[config.mk]
export PLATFORM = asap7
export DESIGN_NAME = multicycle_control_fsm
export DESIGN_NICKNAME = d
export VERILOG_FILES = /design/src/rtl/multicycle_control_fsm_pkg.sv /design/src/rtl/multicycle_control_fsm_op_decode.sv /design/src/rtl/multicycle_control_fsm.sv
export SDC_FILE = /design/constraint.sdc
export NUM_CORES = 1
export LEC_CHECK = 0
export ABC_AREA = 1
export BUFFER_PORTS_ARGS = -buffer_cell BUFx2_ASAP7_75t_R
export CAP_MARGIN = 15
export CORE_UTILIZATION = 40
export CORNER = BC
export CTS_BUF_LIST = BUFx16f_ASAP7_75t_R
export DETAILED_ROUTE_END_ITERATION = 10
export GPL_ROUTABILITY_DRIVEN = 0
export PLACE_DENSITY = 0.72
export SLEW_MARGIN = 20
export SYNTH_ARGS = -nofsm -noshare
export SYNTH_HDL_FRONTEND = slang
export SYNTH_SLANG_ARGS = --single-unit
[constraint.sdc]
# times in ps, capacitances in fF
create_clock -name Clk -period 600 [get_ports Clk]
set_input_delay 60 -clock Clk [delete_from_list [all_inputs] [get_ports Clk]]
set_output_delay 60 -clock Clk [all_outputs]
set_load 1 [all_outputs]
[src/rtl/multicycle_control_fsm_pkg.sv]
// ---------------------------------------------------------------------------
// mips_defs : shared definitions for the multi-cycle MIPS control sequencer.
//   - opcode constants for every supported instruction
//   - ALUOp, ALUSrcB and PCSource encodings
//   - state encoding (numeric values are visible on the debug State port)
//   - instruction class enum produced by mc_op_decode
//   - ctrl_t bundle of Moore strobes plus ctrl_for_state(), the per-state
//     strobe table used by the top-level sequencer
// ---------------------------------------------------------------------------
package mips_defs;

   // Opcodes (IR[31:26])
   localparam logic [5:0] OP_RTYPE = 6'b000000;
   localparam logic [5:0] OP_J     = 6'b000010;
   localparam logic [5:0] OP_BEQ   = 6'b000100;
   localparam logic [5:0] OP_BNE   = 6'b000101;
   localparam logic [5:0] OP_ADDI  = 6'b001000;
   localparam logic [5:0] OP_ADDIU = 6'b001001;
   localparam logic [5:0] OP_SLTI  = 6'b001010;
   localparam logic [5:0] OP_SLTIU = 6'b001011;
   localparam logic [5:0] OP_ANDI  = 6'b001100;
   localparam logic [5:0] OP_ORI   = 6'b001101;
   localparam logic [5:0] OP_XORI  = 6'b001110;
   localparam logic [5:0] OP_LW    = 6'b100011;
   localparam logic [5:0] OP_SW    = 6'b101011;
   localparam logic [5:0] OP_NOP   = 6'b110110;

   // ALUOp codes, shared with the single-cycle decoder
   localparam logic [3:0] ALU_ADD   = 4'b0000;
   localparam logic [3:0] ALU_BEQ   = 4'b0001;
   localparam logic [3:0] ALU_RTYPE = 4'b0010;
   localparam logic [3:0] ALU_ADDI  = 4'b0100;
   localparam logic [3:0] ALU_ADDIU = 4'b0101;
   localparam logic [3:0] ALU_ANDI  = 4'b0110;
   localparam logic [3:0] ALU_ORI   = 4'b0111;
   localparam logic [3:0] ALU_XORI  = 4'b1000;
   localparam logic [3:0] ALU_SLTI  = 4'b1001;
   localparam logic [3:0] ALU_SLTIU = 4'b1010;
   localparam logic [3:0] ALU_BNE   = 4'b1011;
   localparam logic [3:0] ALU_JUMP  = 4'b1100;

   // ALU B-operand select
   localparam logic [1:0] SRCB_B      = 2'b00;
   localparam logic [1:0] SRCB_FOUR   = 2'b01;
   localparam logic [1:0] SRCB_IMM    = 2'b10;
   localparam logic [1:0] SRCB_IMM_SH = 2'b11;

   // PC source select
   localparam logic [1:0] PCSRC_ALU    = 2'b00;
   localparam logic [1:0] PCSRC_ALUOUT = 2'b01;
   localparam logic [1:0] PCSRC_JUMP   = 2'b10;

   typedef enum logic [3:0] {
      ST_FETCH  = 4'd0,
      ST_DECODE = 4'd1,
      ST_MEMADR = 4'd2,
      ST_MEMRD  = 4'd3,
      ST_MEMWB  = 4'd4,
      ST_MEMWR  = 4'd5,
      ST_EXEC   = 4'd6,
      ST_ALUWB  = 4'd7,
      ST_BRANCH = 4'd8,
      ST_JUMP   = 4'd9,
      ST_IEXEC  = 4'd10,
      ST_IWB    = 4'd11
   } state_e;

   typedef enum logic [3:0] {
      CLS_RTYPE   = 4'd0,
      CLS_LW      = 4'd1,
      CLS_SW      = 4'd2,
      CLS_BEQ     = 4'd3,
      CLS_BNE     = 4'd4,
      CLS_J       = 4'd5,
      CLS_IMM     = 4'd6,
      CLS_NOP     = 4'd7,
      CLS_ILLEGAL = 4'd8
   } op_class_e;

   // fetch_gate marks strobes that only fire once memory reports ready
   typedef struct packed {
      logic       pcwrite;
      logic       fetch_gate;
      logic       pcwritecond;
      logic       pcwritecondne;
      logic       iord;
      logic       memread;
      logic       memwrite;
      logic       irwrite;
      logic       memtoreg;
      logic       regdst;
      logic       regwrite;
      logic       alusrca;
      logic [1:0] alusrcb;
      logic [3:0] aluop;
      logic [1:0] pcsource;
   } ctrl_t;

   localparam int CTRL_W = $bits(ctrl_t);

   // Moore strobe table: everything not listed for a state stays 0
   function automatic ctrl_t ctrl_for_state(state_e st, op_class_e cls,
                                            logic [3:0] imm_aluop);
      ctrl_t c;
      c = ctrl_t'({CTRL_W{1'b0}});
      case (st)
         ST_FETCH: begin
            c.memread    = 1'b1;
            c.irwrite    = 1'b1;
            c.pcwrite    = 1'b1;
            c.fetch_gate = 1'b1;
            c.alusrcb    = SRCB_FOUR;
            c.aluop      = ALU_ADD;
            c.pcsource   = PCSRC_ALU;
         end
         ST_DECODE: begin
            c.alusrcb = SRCB_IMM_SH;
            c.aluop   = ALU_ADD;
         end
         ST_MEMADR: begin
            c.alusrca = 1'b1;
            c.alusrcb = SRCB_IMM;
            c.aluop   = ALU_ADD;
         end
         ST_MEMRD: begin
            c.iord    = 1'b1;
            c.memread = 1'b1;
         end
         ST_MEMWB: begin
            c.memtoreg = 1'b1;
            c.regwrite = 1'b1;
         end
         ST_MEMWR: begin
            c.iord     = 1'b1;
            c.memwrite = 1'b1;
         end
         ST_EXEC: begin
            c.alusrca = 1'b1;
            c.alusrcb = SRCB_B;
            c.aluop   = ALU_RTYPE;
         end
         ST_ALUWB: begin
            c.regdst   = 1'b1;
            c.regwrite = 1'b1;
         end
         ST_BRANCH: begin
            c.alusrca  = 1'b1;
            c.alusrcb  = SRCB_B;
            c.pcsource = PCSRC_ALUOUT;
            if (cls == CLS_BNE) begin
               c.aluop         = ALU_BNE;
               c.pcwritecondne = 1'b1;
            end else begin
               c.aluop       = ALU_BEQ;
               c.pcwritecond = 1'b1;
            end
         end
         ST_JUMP: begin
            c.pcwrite  = 1'b1;
            c.pcsource = PCSRC_JUMP;
            c.aluop    = ALU_JUMP;
         end
         ST_IEXEC: begin
            c.alusrca = 1'b1;
            c.alusrcb = SRCB_IMM;
            c.aluop   = imm_aluop;
         end
         ST_IWB: begin
            c.regwrite = 1'b1;
         end
         default: begin
            c = ctrl_t'({CTRL_W{1'b0}});
         end
      endcase
      return c;
   endfunction

endpackage

[src/rtl/multicycle_control_fsm_op_decode.sv]
// ---------------------------------------------------------------------------
// mc_op_decode : combinational opcode classifier.
//   op        in  6  opcode (IR[31:26])
//   cls       out    instruction class steering the sequencer
//   imm_aluop out 4  ALUOp for I-type arithmetic/logic (ALU_ADD otherwise)
//   legal     out 1  opcode is supported (NOP counts as legal)
// ---------------------------------------------------------------------------
module mc_op_decode
   import mips_defs::*;
(
   input  logic [5:0] op,
   output op_class_e  cls,
   output logic [3:0] imm_aluop,
   output logic       legal
);

   // Opcode to class / immediate ALU operation lookup
   always_comb begin
      cls       = CLS_ILLEGAL;
      imm_aluop = ALU_ADD;
      case (op)
         OP_RTYPE: cls = CLS_RTYPE;
         OP_LW:    cls = CLS_LW;
         OP_SW:    cls = CLS_SW;
         OP_BEQ:   cls = CLS_BEQ;
         OP_BNE:   cls = CLS_BNE;
         OP_J:     cls = CLS_J;
         OP_NOP:   cls = CLS_NOP;
         OP_ADDI:  begin cls = CLS_IMM; imm_aluop = ALU_ADDI;  end
         OP_ADDIU: begin cls = CLS_IMM; imm_aluop = ALU_ADDIU; end
         OP_ANDI:  begin cls = CLS_IMM; imm_aluop = ALU_ANDI;  end
         OP_ORI:   begin cls = CLS_IMM; imm_aluop = ALU_ORI;   end
         OP_XORI:  begin cls = CLS_IMM; imm_aluop = ALU_XORI;  end
         OP_SLTI:  begin cls = CLS_IMM; imm_aluop = ALU_SLTI;  end
         OP_SLTIU: begin cls = CLS_IMM; imm_aluop = ALU_SLTIU; end
         default:  begin cls = CLS_ILLEGAL; imm_aluop = ALU_ADD; end
      endcase
      legal = (cls != CLS_ILLEGAL);
   end

endmodule

[src/rtl/multicycle_control_fsm.sv]
// ---------------------------------------------------------------------------
// multicycle_control_fsm : main sequencer of the multi-cycle MIPS datapath.
// Steps each instruction through FETCH/DECODE/EXEC/MEM/WB and drives the
// Moore control strobes for the shared memory, ALU and IR/MDR/A/B/ALUOut.
//   Clk, Reset (sync, active-high)  clocking / reset
//   Op        in  6  opcode, only consulted in DECODE
//   MemReady  in  1  memory finishes the current access this cycle
//   PCWrite/PCWriteCond/PCWriteCondNe/IorD/MemRead/MemWrite/IRWrite/
//   MemtoReg/RegDst/RegWrite/ALUSrcA/ALUSrcB/ALUOp/PCSource  control strobes
//   IllegalOp out 1  single-cycle pulse in DECODE for an unsupported opcode
//   State     out STATE_W  current state (debug)
// ---------------------------------------------------------------------------
module multicycle_control_fsm
   import mips_defs::*;
#(
   parameter int MEM_HANDSHAKE = 1,
   parameter int STATE_W       = 4
)(
   input  logic               Clk,
   input  logic               Reset,
   input  logic [5:0]         Op,
   input  logic               MemReady,
   output logic               PCWrite,
   output logic               PCWriteCond,
   output logic               PCWriteCondNe,
   output logic               IorD,
   output logic               MemRead,
   output logic               MemWrite,
   output logic               IRWrite,
   output logic               MemtoReg,
   output logic               RegDst,
   output logic               RegWrite,
   output logic               ALUSrcA,
   output logic [1:0]         ALUSrcB,
   output logic [3:0]         ALUOp,
   output logic [1:0]         PCSource,
   output logic               IllegalOp,
   output logic [STATE_W-1:0] State
);

   state_e     state_r;
   state_e     state_next_s;
   logic [5:0] op_q_r;
   logic [5:0] op_sel_s;
   ctrl_t      ctrl_r;
   ctrl_t      ctrl_next_s;
   op_class_e  cls_s;
   logic [3:0] imm_aluop_s;
   logic       legal_s;
   logic       mem_ready_s;

   assign mem_ready_s = (MEM_HANDSHAKE != 0) ? MemReady : 1'b1;

   // Opcode in effect: live Op while decoding, the latched copy afterwards.
   // This is also exactly what op_q holds after the next edge.
   always_comb begin
      if (state_r == ST_DECODE) begin
         op_sel_s = Op;
      end else begin
         op_sel_s = op_q_r;
      end
   end

   mc_op_decode u_op_decode (
      .op        (op_sel_s),
      .cls       (cls_s),
      .imm_aluop (imm_aluop_s),
      .legal     (legal_s)
   );

   // Next-state selection; memory states hold until the access completes
   always_comb begin
      state_next_s = ST_FETCH;
      case (state_r)
         ST_FETCH:  state_next_s = mem_ready_s ? ST_DECODE : ST_FETCH;
         ST_DECODE: begin
            case (cls_s)
               CLS_LW, CLS_SW:   state_next_s = ST_MEMADR;
               CLS_RTYPE:        state_next_s = ST_EXEC;
               CLS_BEQ, CLS_BNE: state_next_s = ST_BRANCH;
               CLS_J:            state_next_s = ST_JUMP;
               CLS_IMM:          state_next_s = ST_IEXEC;
               default:          state_next_s = ST_FETCH;
            endcase
         end
         ST_MEMADR: state_next_s = (cls_s == CLS_LW) ? ST_MEMRD : ST_MEMWR;
         ST_MEMRD:  state_next_s = mem_ready_s ? ST_MEMWB : ST_MEMRD;
         ST_MEMWB:  state_next_s = ST_FETCH;
         ST_MEMWR:  state_next_s = mem_ready_s ? ST_FETCH : ST_MEMWR;
         ST_EXEC:   state_next_s = ST_ALUWB;
         ST_ALUWB:  state_next_s = ST_FETCH;
         ST_BRANCH: state_next_s = ST_FETCH;
         ST_JUMP:   state_next_s = ST_FETCH;
         ST_IEXEC:  state_next_s = ST_IWB;
         ST_IWB:    state_next_s = ST_FETCH;
         default:   state_next_s = ST_FETCH;
      endcase
   end

   // Strobes for the state about to be entered, so they come out of a register
   assign ctrl_next_s = ctrl_for_state(state_next_s, cls_s, imm_aluop_s);

   // State, latched opcode and registered strobe set
   always_ff @(posedge Clk) begin
      if (Reset) begin
         state_r <= ST_FETCH;
         op_q_r  <= 6'b000000;
         ctrl_r  <= ctrl_for_state(ST_FETCH, CLS_NOP, ALU_ADD);
      end else begin
         state_r <= state_next_s;
         op_q_r  <= op_sel_s;
         ctrl_r  <= ctrl_next_s;
      end
   end

   // Output drive: Reset kills every strobe at once; fetch loads wait for memory
   always_comb begin
      if (Reset) begin
         PCWrite       = 1'b0;
         PCWriteCond   = 1'b0;
         PCWriteCondNe = 1'b0;
         IorD          = 1'b0;
         MemRead       = 1'b0;
         MemWrite      = 1'b0;
         IRWrite       = 1'b0;
         MemtoReg      = 1'b0;
         RegDst        = 1'b0;
         RegWrite      = 1'b0;
         ALUSrcA       = 1'b0;
         ALUSrcB       = 2'b00;
         ALUOp         = 4'b0000;
         PCSource      = 2'b00;
         IllegalOp     = 1'b0;
      end else begin
         PCWrite       = ctrl_r.pcwrite & (~ctrl_r.fetch_gate | mem_ready_s);
         PCWriteCond   = ctrl_r.pcwritecond;
         PCWriteCondNe = ctrl_r.pcwritecondne;
         IorD          = ctrl_r.iord;
         MemRead       = ctrl_r.memread;
         MemWrite      = ctrl_r.memwrite;
         IRWrite       = ctrl_r.irwrite & mem_ready_s;
         MemtoReg      = ctrl_r.memtoreg;
         RegDst        = ctrl_r.regdst;
         RegWrite      = ctrl_r.regwrite;
         ALUSrcA       = ctrl_r.alusrca;
         ALUSrcB       = ctrl_r.alusrcb;
         ALUOp         = ctrl_r.aluop;
         PCSource      = ctrl_r.pcsource;
         IllegalOp     = (state_r == ST_DECODE) & ~legal_s;
      end
   end

   assign State = STATE_W'(state_r);

endmodule

[asap7_excerpts/config.mk]
# From asap7/config.mk (excerpt)
# The design's config.mk overrides what is set with ?=.
export DONT_USE_CELLS          = *x1p*_ASAP7* *xp*_ASAP7*
export DONT_USE_CELLS          += SDF* ICG*
export IO_PLACER_H             ?= M4
export IO_PLACER_V             ?= M5
export PLACE_DENSITY ?= 0.60
export MIN_ROUTING_LAYER       ?= M2
export MIN_CLK_ROUTING_LAYER   ?= M4
export MAX_ROUTING_LAYER       ?= M7
[asap7_excerpts/tech.lef]
# From asap7/lef/asap7_tech_1x_201209.lef (excerpt)
LAYER M2
  TYPE ROUTING ;
  DIRECTION HORIZONTAL ;
  WIDTH 0.018 ;
  PITCH 0.045 0.036 ;
END M2
LAYER M3
  TYPE ROUTING ;
  DIRECTION VERTICAL ;
  PITCH 0.036 ;
  WIDTH 0.018 ;
END M3
LAYER M4
  TYPE ROUTING ;
  DIRECTION HORIZONTAL ;
  PITCH 0.048 ;
  WIDTH 0.024 ;
END M4
LAYER M5
  TYPE ROUTING ;
  DIRECTION VERTICAL ;
  PITCH 0.048 ;
  WIDTH 0.024 ;
END M5
LAYER M6
  TYPE ROUTING ;
  DIRECTION HORIZONTAL ;
  PITCH 0.064 ;
  WIDTH 0.032 ;
END M6
LAYER M7
  TYPE ROUTING ;
  DIRECTION VERTICAL ;
  PITCH 0.064 ;
  WIDTH 0.032 ;
  TYPE ROUTING ;
  DIRECTION VERTICAL ;
END M7
# From asap7/lef/asap7sc7p5t_28_R_1x_220121a.lef (excerpt)
SITE asap7sc7p5t
  CLASS CORE ;
  SIZE 0.054 BY 0.270 ;
END asap7sc7p5t
[asap7_excerpts/setRC.tcl]
# From asap7/setRC.tcl (excerpt)
# kohm/um and fF/um, for estimates until the routed wires are extracted.
set_layer_rc -layer M2 -resistance 4.62311E-02 -capacitance 1.84542E-01
set_layer_rc -layer M3 -resistance 3.63251E-02 -capacitance 1.53955E-01
set_layer_rc -layer M4 -resistance 2.03083E-02 -capacitance 1.89434E-01
set_layer_rc -layer M5 -resistance 1.93005E-02 -capacitance 1.71593E-01
set_layer_rc -layer M6 -resistance 1.18619E-02 -capacitance 1.76146E-01
set_layer_rc -layer M7 -resistance 1.25311E-02 -capacitance 1.47030E-01
set_wire_rc -signal -resistance 3.23151E-02 -capacitance 1.73323E-01
set_wire_rc -clock -resistance 5.13971E-02 -capacitance 1.44549E-01
[asap7_excerpts/cells.lib]
/* An excerpt, not the whole library; the values are those that the flow read. Cells: for some kinds
   of gate, the type with the most instances after synthesis (run 1). It also covers part of the
   worst setup path after layout (run 1). Some of that path's arcs have their delay table, with only
   the index points near the path's slews and loads. Further tables are examples, with their first
   few index points only. All files have the units and conditions of the first. Everything else is
   left out. */
/* asap7/lib/NLDM/asap7sc7p5t_AO_RVT_FF_nldm_211120.lib.gz */
library (asap7sc7p5t_AO_RVT_FF_nldm_211120) {
  delay_model : table_lookup;
  capacitive_load_unit (1,ff);
  leakage_power_unit : "1pW";
  time_unit : "1ps";
  voltage_unit : "1V";
  nom_temperature : 0;
  nom_voltage : 0.77;
  operating_conditions (PVT_0P77V_0C) {
    process : 1;
    temperature : 0;
    voltage : 0.77;
  }
  cell (AOI21x1_ASAP7_75t_R) {
    area : 0.11664;
    leakage_power () {
      value : 80.7926;
    }
    pin (Y) {
      direction : output;
      function : "(!A1 * !B) + (!A2 * !B)";
      max_capacitance : 23.04;
    }
    pin (A1) {
      direction : input;
      capacitance : 1.23979;
    }
    pin (A2) {
      direction : input;
      capacitance : 1.08977;
    }
    pin (B) {
      direction : input;
      capacitance : 1.24162;
    }
  }
}
/* asap7/lib/NLDM/asap7sc7p5t_INVBUF_RVT_FF_nldm_220122.lib.gz */
library (asap7sc7p5t_INVBUF_RVT_FF_nldm_211120) {
  lu_table_template (delay_template_7x7_x1) {
    variable_1 : input_net_transition;
    variable_2 : total_output_net_capacitance;
  }
  cell (BUFx2_ASAP7_75t_R) {
    area : 0.0729;
    pin (Y) {
      direction : output;
      function : "A";
      max_capacitance : 92.16;
      timing () {
        related_pin : "A";
        timing_sense : positive_unate;
        timing_type : combinational;
        cell_rise (delay_template_7x7_x1) {
          index_1 ("10, 20");
          index_2 ("1.44, 2.88");
          values ( \
            "14.375, 16.6819", \
            "17.1077, 19.4002" \
          );
        }
      }
    }
    pin (A) {
      direction : input;
      capacitance : 0.577042;
    }
  }
  cell (INVx1_ASAP7_75t_R) {
    area : 0.04374;
    leakage_power () {
      value : 32.6162;
    }
    pin (Y) {
      direction : output;
      function : "!A";
      max_capacitance : 46.08;
      timing () {
        related_pin : "A";
        timing_sense : negative_unate;
        timing_type : combinational;
        cell_rise (delay_template_7x7_x1) {
          index_1 ("10, 20, 40");
          index_2 ("0.72, 1.44");
          values ( \
            "6.61307, 8.77241", \
            "8.68634, 11.5546", \
            "11.5826, 15.3862" \
          );
        }
      }
    }
    pin (A) {
      direction : input;
      capacitance : 0.683716;
    }
  }
}
/* asap7/lib/NLDM/asap7sc7p5t_SIMPLE_RVT_FF_nldm_211120.lib.gz */
library (asap7sc7p5t_SIMPLE_RVT_FF_nldm_250407) {
  lu_table_template (delay_template_7x7) {
    variable_1 : input_net_transition;
    variable_2 : total_output_net_capacitance;
  }
  cell (AND5x1_ASAP7_75t_R) {
    area : 0.11664;
    pin (Y) {
      direction : output;
      function : "(A * B * C * D * E)";
      max_capacitance : 368.64;
      timing () {
        related_pin : "B";
        timing_sense : positive_unate;
        timing_type : combinational;
        cell_rise (delay_template_7x7) {
          index_1 ("5, 10");
          index_2 ("5.76, 11.52, 23.04");
          values ( \
            "40.5019, 56.44, 86.9077", \
            "41.4794, 57.4004, 87.861" \
          );
        }
      }
    }
    pin (A) {
      direction : input;
      capacitance : 0.565781;
    }
    pin (B) {
      direction : input;
      capacitance : 0.521039;
    }
    pin (C) {
      direction : input;
      capacitance : 0.519626;
    }
    pin (D) {
      direction : input;
      capacitance : 0.519304;
    }
    pin (E) {
      direction : input;
      capacitance : 0.560405;
    }
  }
  cell (NAND2x1_ASAP7_75t_R) {
    area : 0.08748;
    pin (Y) {
      direction : output;
      function : "(!A) + (!B)";
      max_capacitance : 46.08;
      timing () {
        related_pin : "A";
        timing_sense : negative_unate;
        timing_type : combinational;
        cell_rise (delay_template_7x7) {
          index_1 ("20, 40, 80");
          index_2 ("11.52, 23.04");
          values ( \
            "41.6977, 72.0438", \
            "48.736, 79.0879", \
            "62.784, 93.2773" \
          );
        }
      }
    }
    pin (A) {
      direction : input;
      capacitance : 1.07898;
    }
    pin (B) {
      direction : input;
      capacitance : 1.08055;
    }
  }
  cell (NOR2x1_ASAP7_75t_R) {
    area : 0.08748;
    cell_leakage_power : 45.8729;
    leakage_power () {
      value : 45.8729;
    }
    pin (Y) {
      direction : output;
      function : "(!A * !B)";
      max_capacitance : 46.08;
    }
    pin (A) {
      direction : input;
      capacitance : 1.08944;
    }
    pin (B) {
      direction : input;
      capacitance : 1.10419;
    }
  }
  cell (NOR3x1_ASAP7_75t_R) {
    area : 0.16038;
    pin (Y) {
      direction : output;
      function : "(!A * !B * !C)";
      max_capacitance : 46.08;
      timing () {
        related_pin : "C";
        timing_sense : negative_unate;
        timing_type : combinational;
        cell_fall (delay_template_7x7) {
          index_1 ("80, 160, 320");
          index_2 ("0.72, 1.44, 2.88");
          values ( \
            "24.1915, 27.4813, 33.2726", \
            "32.654, 36.8477, 44.2819", \
            "45.3002, 50.6553, 60.1457" \
          );
        }
      }
    }
    pin (A) {
      direction : input;
      capacitance : 1.43523;
    }
    pin (B) {
      direction : input;
      capacitance : 1.39649;
    }
    pin (C) {
      direction : input;
      capacitance : 1.3572;
    }
  }
}
/* asap7/lib/NLDM/asap7sc7p5t_SEQ_RVT_FF_nldm_220123.lib */
library (asap7sc7p5t_SEQ_RVT_FF_nldm_220123) {
  power_lut_template (passive_power_template_7x1) {
    variable_1 : input_transition_time;
  }
  cell (DFFHQNx1_ASAP7_75t_R) {
    area : 0.2916;
    leakage_power () {
      value : 150.698;
    }
    pin (QN) {
      direction : output;
      function : "IQN";
      max_capacitance : 46.08;
    }
    pin (CLK) {
      direction : input;
      capacitance : 0.52201;
      internal_power () {
        when : "(!D * !QN)";
        fall_power (passive_power_template_7x1) {
          index_1 ("5, 10, 20");
          values ( \
            "0.729938, 0.724046, 0.718802" \
          );
        }
      }
    }
    pin (D) {
      direction : input;
      capacitance : 0.62135;
    }
    ff (IQN,IQNN) {
      clocked_on : "CLK";
      next_state : "!D";
    }
  }
}
== Word level (Yosys, flattened, before mapping) ==
Cells that the tools add are included.

* Equal/unequal tests: 37
* Multiplexer cells: 39
* Bitwise logic cells: 7
* Reduce and logical (&&, ||, !) cells: 14

{| class="wikitable"
|+ Operators with widths
! operator !! number
|-
| one-hot mux 4 bit (7 select lines) || 2
|-
| == test 6 x 4 -> 1 bit (second input constant) || 7
|-
| == test 4 x 3 -> 1 bit (second input constant) || 9
|-
| one-hot mux 4 bit (8 select lines) || 1
|-
| == test 4 x 2 -> 1 bit (second input constant) || 6
|-
| two-way mux 1 bit || 24
|-
| == test 4 bit (second input constant) || 5
|-
| one-hot mux 4 bit (5 select lines) || 1
|-
| == test 6 bit (second input constant) || 3
|-
| one-hot mux 4 bit (4 select lines) || 1
|-
| OR reduction 2 bit || 7
|-
| == test 4 x 1 -> 1 bit (second input constant) || 3
|-
| == test 6 x 3 -> 1 bit (second input constant) || 2
|-
| zero test 4 bit || 3
|-
| two-way mux 3 bit || 3
|-
| two-way mux 4 bit || 2
|-
| OR reduction 7 bit || 1
|-
| == test 6 x 2 -> 1 bit (second input constant) || 1
|-
| zero test 6 bit || 1
|-
| two-way mux 6 bit || 1
|-
| one-hot mux 2 bit (3 select lines) || 1
|-
| two-way mux 2 bit || 2
|-
| inequality test 4 bit (second input constant) || 1
|-
| one-hot mux 2 bit (2 select lines) || 1
|-
| 5 further kinds || 9
|}

* Bits in registers: 29
* Bits of input ports: 9
* Output and inout port bits: 24
* Word-level logic and storage cells: 113

== Depth between registers and ports, before layout ==
Gate-level depths: netlist (run 1).

* Depth in word-level cells: 12
* Mapped depth: 16
* Gate-level depth less buffers: 15

== By module ==
From an unflattened synthesis (run 1), not the netlist that was laid out.

* Cells, all modules: 248
* Area, all modules: 29.291 um^2

{| class="wikitable"
|+ By module, submodules not included
! module !! times used !! cells an instance !! area each (um^2) !! sequential area each (um^2)
|-
| multicycle_control_fsm || 1 || 181 || 22.482 || 8.456
|-
| mc_op_decode || 1 || 67 || 6.809 || 0.000
|}

== Worst setup path before layout (run 1) ==
No wires, ideal clock.

* Kind: flip-flop to output port
* Start: reg state_r[1] (netlist: State[1])
* End: out IllegalOp
* Arrival time: 219.4 ps
* Required time: 540.0 ps
* Path slack: 320.6 ps
* Cell stages (with the launch flop): 13
* Path buffers: 1
* Path through: DFFHQNx1 INVx6 NOR2x2 BUFx12f AOI21x1 NOR2x1 NOR2x2 NAND2x2 INVx1 NAND2x1 NAND3x1 INVx1 AND5x1

* Word-level cells in the longest chain between the ends: 9
* Elaborated cells between the ends (all ways): 22
* Those cells by class: 15 x eq/ne; 3 x mux; 2 x bitwise; 2 x reduce/logical

{| class="wikitable"
|+ Ends and longest elaborated chain
! what !! line !! source
|-
| from (decl) || multicycle_control_fsm.sv:41 || <nowiki>state_e state_r;</nowiki>
|-
| from (signal assigned) || multicycle_control_fsm.sv:110 || <nowiki>state_r <= state_next_s;</nowiki>
|-
| == test 4 x 1 -> 1 bit * || multicycle_control_fsm.sv:57, multicycle_control_fsm.sv:149 ||
|-
| two-way mux 6 bit || multicycle_control_fsm.sv:57 || <nowiki>if (state_r == ST_DECODE) begin</nowiki>
|-
| == test 6 x 4 -> 1 bit || multicycle_control_fsm_op_decode.sv:21 || <nowiki>case (op)</nowiki>
|-
| OR reduction 7 bit (no line) || n/a ||
|-
| one-hot mux 4 bit (8 select lines) || multicycle_control_fsm_op_decode.sv:21 ||
|-
| inequality test 4 bit || multicycle_control_fsm_op_decode.sv:38 || <nowiki>legal = (cls != CLS_ILLEGAL);</nowiki>
|-
| NOT 1 bit || multicycle_control_fsm.sv:149 || <nowiki>IllegalOp = (state_r == ST_DECODE) & ~legal_s;</nowiki>
|-
| bitwise AND 1 bit * || multicycle_control_fsm.sv:149 ||
|-
| two-way mux 1 bit * || multicycle_control_fsm.sv:118 || <nowiki>if (Reset) begin</nowiki>
|-
| to (decl) || multicycle_control_fsm.sv:37 || <nowiki>output logic IllegalOp,</nowiki>
|}

Every way passes the cells marked *; elsewhere a longest branch is shown, timed or not.

== Worst setup path after layout (run 1) ==
* Start: reg state_r[2] (netlist: State[2])
* End: out IllegalOp

Same word-level chain as after synthesis.

== Cells and area after synthesis (run 1), for the excerpt's cell types ==
{| class="wikitable"
|+ Cells by type
! library cell !! number !! area (um^2)
|-
| NOR2x1 || 51 || 4.461
|-
| DFFHQNx1 || 29 || 8.456
|-
| INVx1 || 27 || 1.181
|-
| AOI21x1 || 25 || 2.916
|-
| NAND2x1 || 22 || 1.925
|-
| NOR3x1 || 12 || 1.925
|-
| BUFx2 || 3 || 0.219
|-
| AND5x1 || 1 || 0.117
|-
| other types (23) || 76 || 9.754
|-
| total || 246 || 30.953
|}

== Worst setup path after layout (run 1), arc by arc ==
Extracted parasitics: loads include the wires, and delays are computed at the effective capacitance, not at the whole load.

* Kind: flip-flop to output port
* Launch clock arrival: 30.1 ps

{| class="wikitable"
|+ Arc by arc
! library cell !! arc !! edges !! input wire delay (ps) !! slew at the input (ps) !! fanout !! output load (fF) !! arc delay (ps)
|-
| DFFHQNx1 || CLK->QN || rise->fall || 0.0 || 7.2 || 5 || 4.46 || 46.9
|-
| NAND2x1 || A->Y || fall->rise || 0.3 || 33.7 || 11 || 16.85 || 58.5
|-
| NOR3x1 || C->Y || rise->fall || 3.7 || 113.1 || 1 || 2.35 || 35.4
|-
| NOR2x2 || B->Y || fall->rise || 0.2 || 38.6 || 5 || 6.53 || 21.9
|-
| NOR2x1 || B->Y || rise->fall || 0.3 || 29.9 || 1 || 2.08 || 15.0
|-
| NAND2x2 || A->Y || fall->rise || 0.2 || 18.6 || 3 || 3.28 || 14.7
|-
| INVx1 || A->Y || rise->fall || 0.2 || 17.4 || 1 || 1.20 || 8.7
|-
| NAND2x1 || B->Y || fall->rise || 0.1 || 10.4 || 2 || 2.25 || 12.2
|-
| NAND3x1 || B->Y || rise->fall || 0.2 || 21.3 || 2 || 1.90 || 11.6
|-
| INVx1 || A->Y || fall->rise || 0.1 || 15.0 || 1 || 0.60 || 7.2
|-
| AND5x1 || B->Y || rise->rise || 0.0 || 8.1 || 1 || 0.96 || 27.8
|-
| BUFx2 || A->Y || rise->rise || 0.1 || 14.4 || 1 || 1.19 || 15.1
|}

* Arrival time: 310.7 ps
* Required time: 540.0 ps
* Path slack: 229.3 ps

==> results of run 1 <==
-- kinds of logic (layout without fill, tap and decap cells) --
group,after synthesis,count (layout),share of synthesized area (%)
flip-flops,29,29,27.32
buffers and inverters,42,74,8.997
AND/OR/NAND/NOR,137,137,49.93
AO/OA/AOI/OAI,38,38,13.75
-- layout make-up --
type	count	area, µm²	share of cell area (%)
flip-flops and latches	29	8.456	23.42
clock inverters	2	0.1312	0.3633
repair buffers	32	2.333	6.459
clock buffers	6	1.925	5.329
inverters	34	1.691	4.683
well taps	64	1.866	5.168
multi-input cells	175	19.71	54.58
-- through the flow --
| stage | power [mW] | instances | setup slack, ps | cell area, µm² | utilization [%] |
|---|---|---|---|---|---|
| floorplan | 0.2537 | 246 | 320.6 | 30.95 | - |
| global placement | 0.2621 | 334 | 268.4 | 34.06 | 45.06 |
| detailed placement | 0.2631 | 334 | 265.9 | 34.06 | 45.06 |
| CTS | 0.3910 | 342 | 231.0 | 36.11 | 47.78 |
| global route | 0.4000 | 342 | 219.8 | 36.11 | 47.78 |
| finish | 0.3891 | 342 | 229.3 | 36.11 | 47.78 |
-- worst paths after layout --
path / endpoint / cells after the start / slack, ps
worst max-delay path: IllegalOp / 11 / 229
worst min-delay path: ctrl_r[11]$_SDFF_PP0_ / 2 / 48
worst max register to register: ctrl_r[3]$_SDFF_PP0_ / 13 / 270
worst min register to register: op_q_r[0]$_SDFF_PP0_ / 3 / 55
-- cells in the final DEF, fill, tap and decap left out, types with 2 or more instances in the layout --
cell      count
NOR2x2       15
NOR3x2        3
DFFHQNx1     29
AOI21x1      25
BUFx16f       6
BUFx2        32
INVx3         2
NAND2x1      22
NAND3x1       5
OR4x1         2
OR4x2         3
INVx1        27
NOR3x1       12
AND2x2        6
AO21x1        5
NOR2x1       51
OAI21x1       4
INVx2         5
AND3x1        6
OA21x2        2
NAND2x2       9
-- cells in the mapped netlist --
cell type and n:
INVx3 1, NAND2x2 9, OR4x2 3, OA211x2 1
AND4x1 1, BUFx4f 1, AND2x4 1, AND2x2 6
INVx1 27, NOR3x2 3, BUFx3 1, AND3x1 6
INVx2 4, NAND3x1 5, AND5x1 1, INVx4 1
INVx6 1, OA21x2 2, OR4x1 2, NAND2x1 22
AO32x1 1, BUFx2 3, NOR2x2 15, NOR3x1 12
DFFHQNx1 29, BUFx6f 1, NOR2x1 51, OAI21x1 4
BUFx12f 2, AO21x1 5, AOI21x1 25
-- registers in the layout, summed over array words and instances (netlist names) --
signal,flops
ctrl_r,19
op_q_r,6
State,4
-- per-layer routing --
| layer | vias to the layer above | GRT usage [%] | wire (µm) |
|---|---|---|---|
| M1 | 836 | - | - |
| M2 | 1053 | 10.78 | 184 |
| M3 | 62 | 12.16 | 260 |
| M4 | 24 | 2.103 | 33 |
| M5 | 0 | 1.556 | 14 |
| M6 | 0 | 0 | 0 |
| M7 | - | 0 | 0 |
-- power breakdown --
part / internal (mW) / switching, mW
combinational: 0.0513 / 0.112
clock: 0.0919 / 0.0360
sequential: 0.0907 / 0.00668
-- critical path, delay by kind of cell (launching register included) --
| family | cells | cell delay [ps] |
|---|---|---|
| AND/OR/NAND/NOR | 8 | 197 |
| buffers and inverters | 3 | 31 |
| flip-flops | 1 | 47 |
==> flow_metrics.env, run 1 <==
export IMPL_status="finished, final reports clean"
export IMPL_skew_ps=1.538
export IMPL_critPathSlowestCell="NAND2x1"
export IMPL_post_cts_setup_buffer_count=0
export IMPL_critical_path_startpoint_type="flop"
export IMPL_cts_htree_levels=2
export IMPL_fp_dieArea_um2=116.6
export IMPL_syn_instance_count=246
export IMPL_clock_latency_ps=31
export IMPL_worst_r2r_startpoint="State[2]$_SDFF_PP0_"
export IMPL_tightestPinTransition_ps=135.8
export IMPL_ys_warn_count=1
export IMPL_clock_tree_buffer_depth=2
export IMPL_post_cts_resized_instances=0
export IMPL_cts_sinks=29
export IMPL_tritoncts_num_buffers=5
export IMPL_groute_usage_overall_pct=5.512
export IMPL_power_leakage_nw=21.93
export IMPL_final_setup_viol_count=0
export IMPL_layout_worst_path_cycle_share_pct=61.78
export IMPL_maximum_clock_rate_ghz=2.698
export IMPL_diode_count=0
export IMPL_wl_um=492
export IMPL_post_synth_instance_area_um2=30.95
export IMPL_dieHeight_um=10.80
export IMPL_hold_violations=0
export IMPL_setup_worst_path_end_class="output port"
export IMPL_max_slew_margin_rel_pct=57.55
export IMPL_ys_top_cells_by_area="DFFHQNx1 (27%), NOR2x1 (14%), AOI21x1 (9.4%)"
export IMPL_critical_path_max_stage_delay_ps=59
export IMPL_vias_per_cell=5.775
export IMPL_std_cell_rows=32
export IMPL_period_needed_ps=370.7
export IMPL_drt_drc_violations_left=0
export IMPL_grt_ovfl_total=0
export IMPL_syn2layout_area_growth_pct=16.68
export IMPL_postRouteAntennaNets=0
export IMPL_max_cap_violations=0
export IMPL_timing_critical_path_from="State[2]$_SDFF_PP0_"
export IMPL_maximum_number_of_pins_on_one_net_before_global_route_repair=35
export IMPL_synth_area_leader_cell="DFFHQNx1"
export IMPL_holdBufCountCts=0
export IMPL_route_vias_total=1975
export IMPL_initial_core_util_pct=40.95
export IMPL_timing_setup_critical_path_class="reg2out"
export IMPL_syn_mean_instance_area_um2=0.1258
export IMPL_rsz0062_at_grt="no"
export IMPL_synth_seq_cells=29
export IMPL_portBuffers=32
export IMPL_critical_path_arrival_ps=311
export IMPL_cts_root_buffer_cell="BUFx16f"
export IMPL_crit_path_cell_trace="NAND2x1, NOR3x1, NOR2x2, NOR2x1, NAND2x2, INVx1, NAND2x1, NAND3x1, INVx1, AND5x1, BUFx2"
export IMPL_worstPathRequired_ps=540
export IMPL_cts_tree="built"
export IMPL_min_from="MemReady"
export IMPL_synthesis_nets=255
export IMPL_final_hold_worst_slack_ps=47.51
export IMPL_drt_pass1_iter_count=3
export IMPL_dr_first_iter_drc_count=31
export IMPL_number_of_slew_limit_violations_in_the_final_report=0
export IMPL_grt_first_pass_wirelength_um=816
export IMPL_vias_in_the_first_global_route=1924
export IMPL_timing_critical_path_fanout_max=11
export IMPL_ys_seq_area_share_pct=27.32
export IMPL_hold_path_class="in2reg"
export IMPL_fill_cells=398
export IMPL_power_ir_vdd_worst_mv=2.483
export IMPL_clk_pin_slew_ps=7
export IMPL_post_drt_wl_per_cell_um=1.439
export IMPL_ys_types=31
export IMPL_final_layout_size_suffix_gt1_share_pct=31.29
export IMPL_timing_setup_tns_ps=0
export IMPL_floorplan_die_width_um=10.80
export IMPL_floorplan_io_pins=33
export IMPL_design_core_area_um2=75.58
export IMPL_hpwl_um=407.2
export IMPL_synth_top_area_share_pct=27.32
export IMPL_pwr_density_cell_nw_per_um2=10770
export IMPL_nets=286
Power figures use the tool's default switching activity.
==> run 2, diff against run 1 <==
--- a/config.mk
+++ b/config.mk
@@ -13,7 +13,7 @@
 export CTS_BUF_LIST = BUFx16f_ASAP7_75t_R
 export DETAILED_ROUTE_END_ITERATION = 10
 export GPL_ROUTABILITY_DRIVEN = 0
-export PLACE_DENSITY = 0.72
+export PLACE_DENSITY = 0.74
 export SLEW_MARGIN = 20
 export SYNTH_ARGS = -nofsm -noshare
 export SYNTH_HDL_FRONTEND = slang
==> constraint.sdc (replaced) <==
# times in ps, capacitances in fF
create_clock -name Clk -period 337 [get_ports Clk]
set_input_delay 33.7 -clock Clk [delete_from_list [all_inputs] [get_ports Clk]]
set_output_delay 33.7 -clock Clk [all_outputs]
set_load 1 [all_outputs]
==> run 2 against run 1 <==
Clock power rose by 80%. Critical path depth increased by 1. Clock-buffer cell count did not move.
==> flow_metrics.env, run 2 (synthesis gave the netlist of run 1 again) <==
export IMPL_portBuffers=32
export IMPL_tightestPinTransition_ps=94.05
export IMPL_status="finished, final reports clean"
export IMPL_dr_wl_m4_um=49
export IMPL_syn2layout_area_growth_pct=20.87
export IMPL_dr_first_iter_drc_count=39
export IMPL_commonest_cells_after_routing_fill_and_taps_aside="NOR2x1 (51), BUFx2 (32), DFFHQNx1 (28)"
export IMPL_regArea_um2=8.471
export IMPL_wirelength_m2_um=196
export IMPL_vias_per_cell=5.699
export IMPL_final_setup_viol_count=0
export IMPL_drt_pass1_iter_count=2
export IMPL_route_vias_total=2029
export IMPL_final_hold_worst_slack_ps=20.48
export IMPL_hold_violations=0
export IMPL_drt_drc_violations_left=0
export IMPL_setup_worst_path_end_class="output port"
export IMPL_wl_um=526
export IMPL_largest_register="ctrl_r"
export IMPL_max_cap_violations=0
export IMPL_critical_path_arrival_ps=290
export IMPL_worstPathRequired_ps=303
export IMPL_maximum_clock_rate_ghz=3.090
export IMPL_number_of_slew_limit_violations_in_the_final_report=0
export IMPL_timing_setup_critical_path_class="reg2out"
export IMPL_mostFrequentLayoutCell="NOR2x1"
export IMPL_power_leakage_nw=23.17
export IMPL_floorplan_io_pins=33
export IMPL_m3WireLength_um=263
export IMPL_tritoncts_num_buffers=5
export IMPL_cts_sinks=29
export IMPL_final_layout_size_suffix_gt1_share_pct=34.93
export IMPL_skew_ps=2.061
export IMPL_multiInputGateArea_um2=19.71
export IMPL_groute_usage_overall_pct=5.849
export IMPL_maximum_number_of_pins_on_one_net_before_global_route_repair=34
export IMPL_rsz0062_at_grt="no"
export IMPL_fill_cells=412
export IMPL_floorplan_die_width_um=10.80
export IMPL_critical_path_startpoint_type="flop"
export IMPL_timing_setup_tns_ps=0
export IMPL_power_ir_vdd_worst_mv=5.800
export IMPL_utilization_pct=49.50
export IMPL_clk_pin_slew_ps=7
export IMPL_cts_htree_levels=2
export IMPL_hpwl_um=413.4
export IMPL_grt_first_pass_wirelength_um=854
export IMPL_cts_tree="built"
export IMPL_largest_register_ff_count=19
export IMPL_cts_root_buffer_cell="BUFx16f"
export IMPL_design_core_area_um2=75.58
export IMPL_timing_critical_path_fanout_max=8
export IMPL_max_slew_margin_rel_pct=70.61
export IMPL_postRouteAntennaNets=0
export IMPL_period_needed_ps=323.7
export IMPL_layout_worst_path_cycle_share_pct=96.04
export IMPL_nets=300
export IMPL_hold_path_class="in2reg"
export IMPL_initial_core_util_pct=40.95
export IMPL_vias_in_the_first_global_route=1939
export IMPL_fp_dieArea_um2=116.6
export IMPL_dieHeight_um=10.80
export IMPL_clock_latency_ps=31
export IMPL_diode_count=0
export IMPL_std_cell_rows=32
export IMPL_grt_ovfl_total=0
export IMPL_pwr_density_cell_nw_per_um2=19160
export IMPL_post_drt_wl_per_cell_um=1.478
export IMPL_clock_tree_buffer_depth=2
[run 2: cell count changes in the layout (fill, tap and decap cells not counted), sizes merged]
cell  change
BUF      +14
[run 2: cell type report]
type	count	area share, %
inverter	34	4.521
tap	64	4.988
sequential	29	22.64
timing repair buffer	46	9.665
clock inverter	2	0.3507
multi-input combinational	175	52.69
clock buffer	6	5.144
[run 2: through the flow]
step                      std cells  worst slack (ps)  area [µm²]  total power, mW
final                           356             13.34       37.41           0.7168
after global routing            356            0.3911       37.41           0.7383
after detailed placement        336             32.57       34.29           0.4721
after floorplan                 246             62.13       30.95           0.4517
after CTS                       344             3.008       36.35           0.7009
after global placement          336             36.24       34.29           0.4695
[run 2: critical path, stage by stage, from the launching register on]
cell,delay (ps)
DFFHQNx1,48
NAND2x1,34
BUFx6f,24
NOR3x1,18
NOR2x2,18
NOR2x1,16
NAND2x2,15
INVx1,9
NAND2x1,12
NAND3x1,12
INVx1,7
AND5x1,28
BUFx2,15
[run 2: final timing paths]
check	to	cells after the start	slack (ps)	start
setup / recovery	IllegalOp	12	13	State[2]$_SDFF_PP0_
hold / removal	ctrl_r[11]$_SDFF_PP0_	2	20	MemReady
setup reg to reg	ctrl_r[3]$_SDFF_PP0_	14	33	State[0]$_SDFF_PP0_
hold reg to reg	op_q_r[0]$_SDFF_PP0_	3	54	op_q_r[0]$_SDFF_PP0_
[run 2: power by group]
part | total (mW) | internal, mW | switching, mW
logic | 0.314 | 0.109 | 0.205
clock network | 0.230 | 0.164 | 0.0661
registers | 0.173 | 0.162 | 0.0119
total | 0.717 | 0.434 | 0.283
[run 2: routing by layer]
metal | up-vias | GRT usage [%] | share of wire (%)
M7 | - | 0 | 0
M6 | 0 | 0 | 0
M5 | 0 | 2.000 | 3.2
M4 | 22 | 2.246 | 9.3
M3 | 82 | 11.75 | 50
M2 | 1060 | 12.48 | 37
M1 | 865 | - | -
[run 2: repair_timing]
action	CTS	global route
resized for setup	0	1
hold buffers	0	0
setup buffers	0	12
endpoints found under the setup margin	0	1
==> run 3, diff against run 2 <==
--- a/config.mk
+++ b/config.mk
@@ -13,6 +13,7 @@
 export CTS_BUF_LIST = BUFx16f_ASAP7_75t_R
 export DETAILED_ROUTE_END_ITERATION = 10
 export GPL_ROUTABILITY_DRIVEN = 0
+export MAX_ROUTING_LAYER = M5
 export PLACE_DENSITY = 0.74
 export SLEW_MARGIN = 20
 export SYNTH_ARGS = -nofsm -noshare
==> run 3 against run 2 <==
Non-clock buffer count fell by 1. Maximum frequency is 0.66% lower. Core utilization fell by 0.12 points. Register-to-register slack better by 2 ps. Hold slack gained 0.30 ps. Final cell count down 0.28%. Die area unchanged. Total power down 0.34%. Critical path type unchanged. Critical endpoint unchanged.
==> flow_metrics.env, run 3 (synthesis gave the netlist of run 1 again) <==
export IMPL_status="finished, final reports clean"
export IMPL_route_vias_total=2016
export IMPL_largest_register_ff_count=19
export IMPL_worst_r2r_setup_slack_ps=35
export IMPL_layout_worst_path_cycle_share_pct=96.68
export IMPL_final_setup_viol_count=0
export IMPL_worst_hold_path_num_cells=2
export IMPL_placed_cells=336
export IMPL_worst_r2r_startpoint="State[0]$_SDFF_PP0_"
export IMPL_design_core_area_um2=75.58
export IMPL_initial_core_util_pct=40.95
export IMPL_diode_count=0
export IMPL_final_hold_worst_slack_ps=20.78
export IMPL_cts_root_buffer_cell="BUFx16f"
export IMPL_regArea_um2=8.471
export IMPL_post_drt_wl_per_cell_um=1.439
export IMPL_critical_path_max_stage_delay_ps=47
export IMPL_vias_per_cell=5.679
export IMPL_worst_r2r_endpoint="ctrl_r[3]$_SDFF_PP0_"
export IMPL_maximum_number_of_pins_on_one_net_before_global_route_repair=34
export IMPL_nets=299
export IMPL_tightestPinTransition_ps=93.19
export IMPL_final_layout_size_suffix_gt1_share_pct=34.71
export IMPL_clk_pin_slew_ps=7
export IMPL_fill_cells=394
export IMPL_crit_path_cell_trace="NAND2x1, BUFx6f, NOR3x1, NOR2x2, NOR2x1, NAND2x2, INVx1, NAND2x1, NAND3x1, INVx1, AND5x1, BUFx2"
export IMPL_min_from="MemReady"
export IMPL_floorplan_io_pins=33
export IMPL_setup_worst_path_end_class="output port"
export IMPL_period_needed_ps=325.8
export IMPL_grt_ovfl_total=0
export IMPL_holdBufCountCts=0
export IMPL_cts_htree_levels=2
export IMPL_tritoncts_num_buffers=5
export IMPL_drt_drc_violations_left=0
export IMPL_largest_register="ctrl_r"
export IMPL_timing_critical_path_fanout_max=8
export IMPL_dieHeight_um=10.80
export IMPL_critPathSlowestCell="DFFHQNx1"
export IMPL_finalNonFillerCells=355
export IMPL_pwr_density_cell_nw_per_um2=19140
export IMPL_syn2layout_area_growth_pct=20.59
export IMPL_cts_sinks=29
export IMPL_maximum_clock_rate_ghz=3.069
export IMPL_max_cap_violations=0
export IMPL_vias_in_the_first_global_route=1916
export IMPL_power_ir_vdd_worst_mv=4.840
export IMPL_wl_um=511
export IMPL_skew_ps=2.215
export IMPL_groute_usage_overall_pct=7.503
export IMPL_grt_first_pass_wirelength_um=841
export IMPL_hold_violations=0
export IMPL_postRouteAntennaNets=0
export IMPL_end_point_of_the_most_critical_hold_path="ctrl_r[11]$_SDFF_PP0_"
export IMPL_timing_setup_tns_ps=0
export IMPL_dr_first_iter_drc_count=31
export IMPL_critical_path_arrival_ps=292
export IMPL_cts_tree="built"
export IMPL_drt_pass1_iter_count=2
export IMPL_fp_dieArea_um2=116.6
export IMPL_clock_tree_buffer_depth=2
export IMPL_commonest_cells_after_routing_fill_and_taps_aside="NOR2x1 (51), BUFx2 (32), DFFHQNx1 (28)"
export IMPL_timing_setup_critical_path_class="reg2out"
export IMPL_hpwl_um=408.8
export IMPL_critical_path_startpoint_type="flop"
export IMPL_worstPathRequired_ps=303
export IMPL_number_of_slew_limit_violations_in_the_final_report=0
export IMPL_utilization_pct=49.38
export IMPL_worst_r2r_cell_count=14
export IMPL_rsz0062_at_grt="no"
export IMPL_multiInputGateArea_um2=19.71
export IMPL_max_slew_margin_rel_pct=70.88
export IMPL_pre_cts_ws_ps=32.66
export IMPL_floorplan_die_width_um=10.80
export IMPL_mostFrequentLayoutCell="NOR2x1"
export IMPL_power_leakage_nw=23.10
export IMPL_std_cell_rows=32
export IMPL_hold_path_class="in2reg"
export IMPL_portBuffers=32
export IMPL_clock_latency_ps=32
export IMPL_setup_ws_ps=11.20
## run 3: cell types whose count changed in the layout (fill, tap and decap cells not counted), sizes merged
cell  previous run  this run
BUF             52        51
## run 3: worst max-delay path by stage
stage,start,endpoint,slack (ps)
finish,State[2]$_SDFF_PP0_,IllegalOp,11
detailed placement,State[1]$_SDFF_PP0_,ctrl_r[3]$_SDFF_PP0_,33
CTS,State[1]$_SDFF_PP0_,IllegalOp,4
global route,State[2]$_SDFF_PP0_,IllegalOp,0.9
floorplan,State[1]$_SDFF_PP0_,ctrl_r[14]$_SDFF_PP1_,62
global placement,State[1]$_SDFF_PP0_,ctrl_r[19]$_SDFF_PP1_,36
## run 3: layout make-up
class,instances,share of cell area [%]
flip-flops and latches,29,22.70
multi-input cells,175,52.81
repair buffers,45,9.453
clock inverters,2,0.3516
clock buffers,6,5.156
well taps,64,5.000
inverters,34,4.531
## run 3: metal layers
metal  vias up  GRT usage [%]  wire, µm
M6           0              -         0
M2        1059          12.23       197
M3          74          11.61       253
M1         863              -         -
M7           -              -         0
M5           0          2.222        18
M4          20          2.032        42
## run 3: stage by stage
stage                     area [µm²]  total power, mW
after floorplan                30.95           0.4517
after global placement         34.29           0.4694
after detailed placement       34.29           0.4719
after CTS                      36.35           0.7003
after global routing           37.32           0.7341
final                          37.32           0.7144
## run 3: worst max-delay path: cells and delay by family, from the launching register on
kind | cells | cell delay [ps]
flip-flops | 1 | 47
AND/OR/NAND/NOR | 8 | 153
buffers and inverters | 4 | 55
## run 3: repair_timing
item	CTS	global route
setup buffers	0	11
resized for setup	0	1
hold endpoints to repair	0	0
endpoints found under the setup margin	0	1
## run 3: power by group
| group | total [mW] | internal [mW] | switching (mW) |
|---|---|---|---|
| logic | 0.312 | 0.107 | 0.204 |
| clock network | 0.229 | 0.164 | 0.0655 |
| registers | 0.173 | 0.162 | 0.0119 |
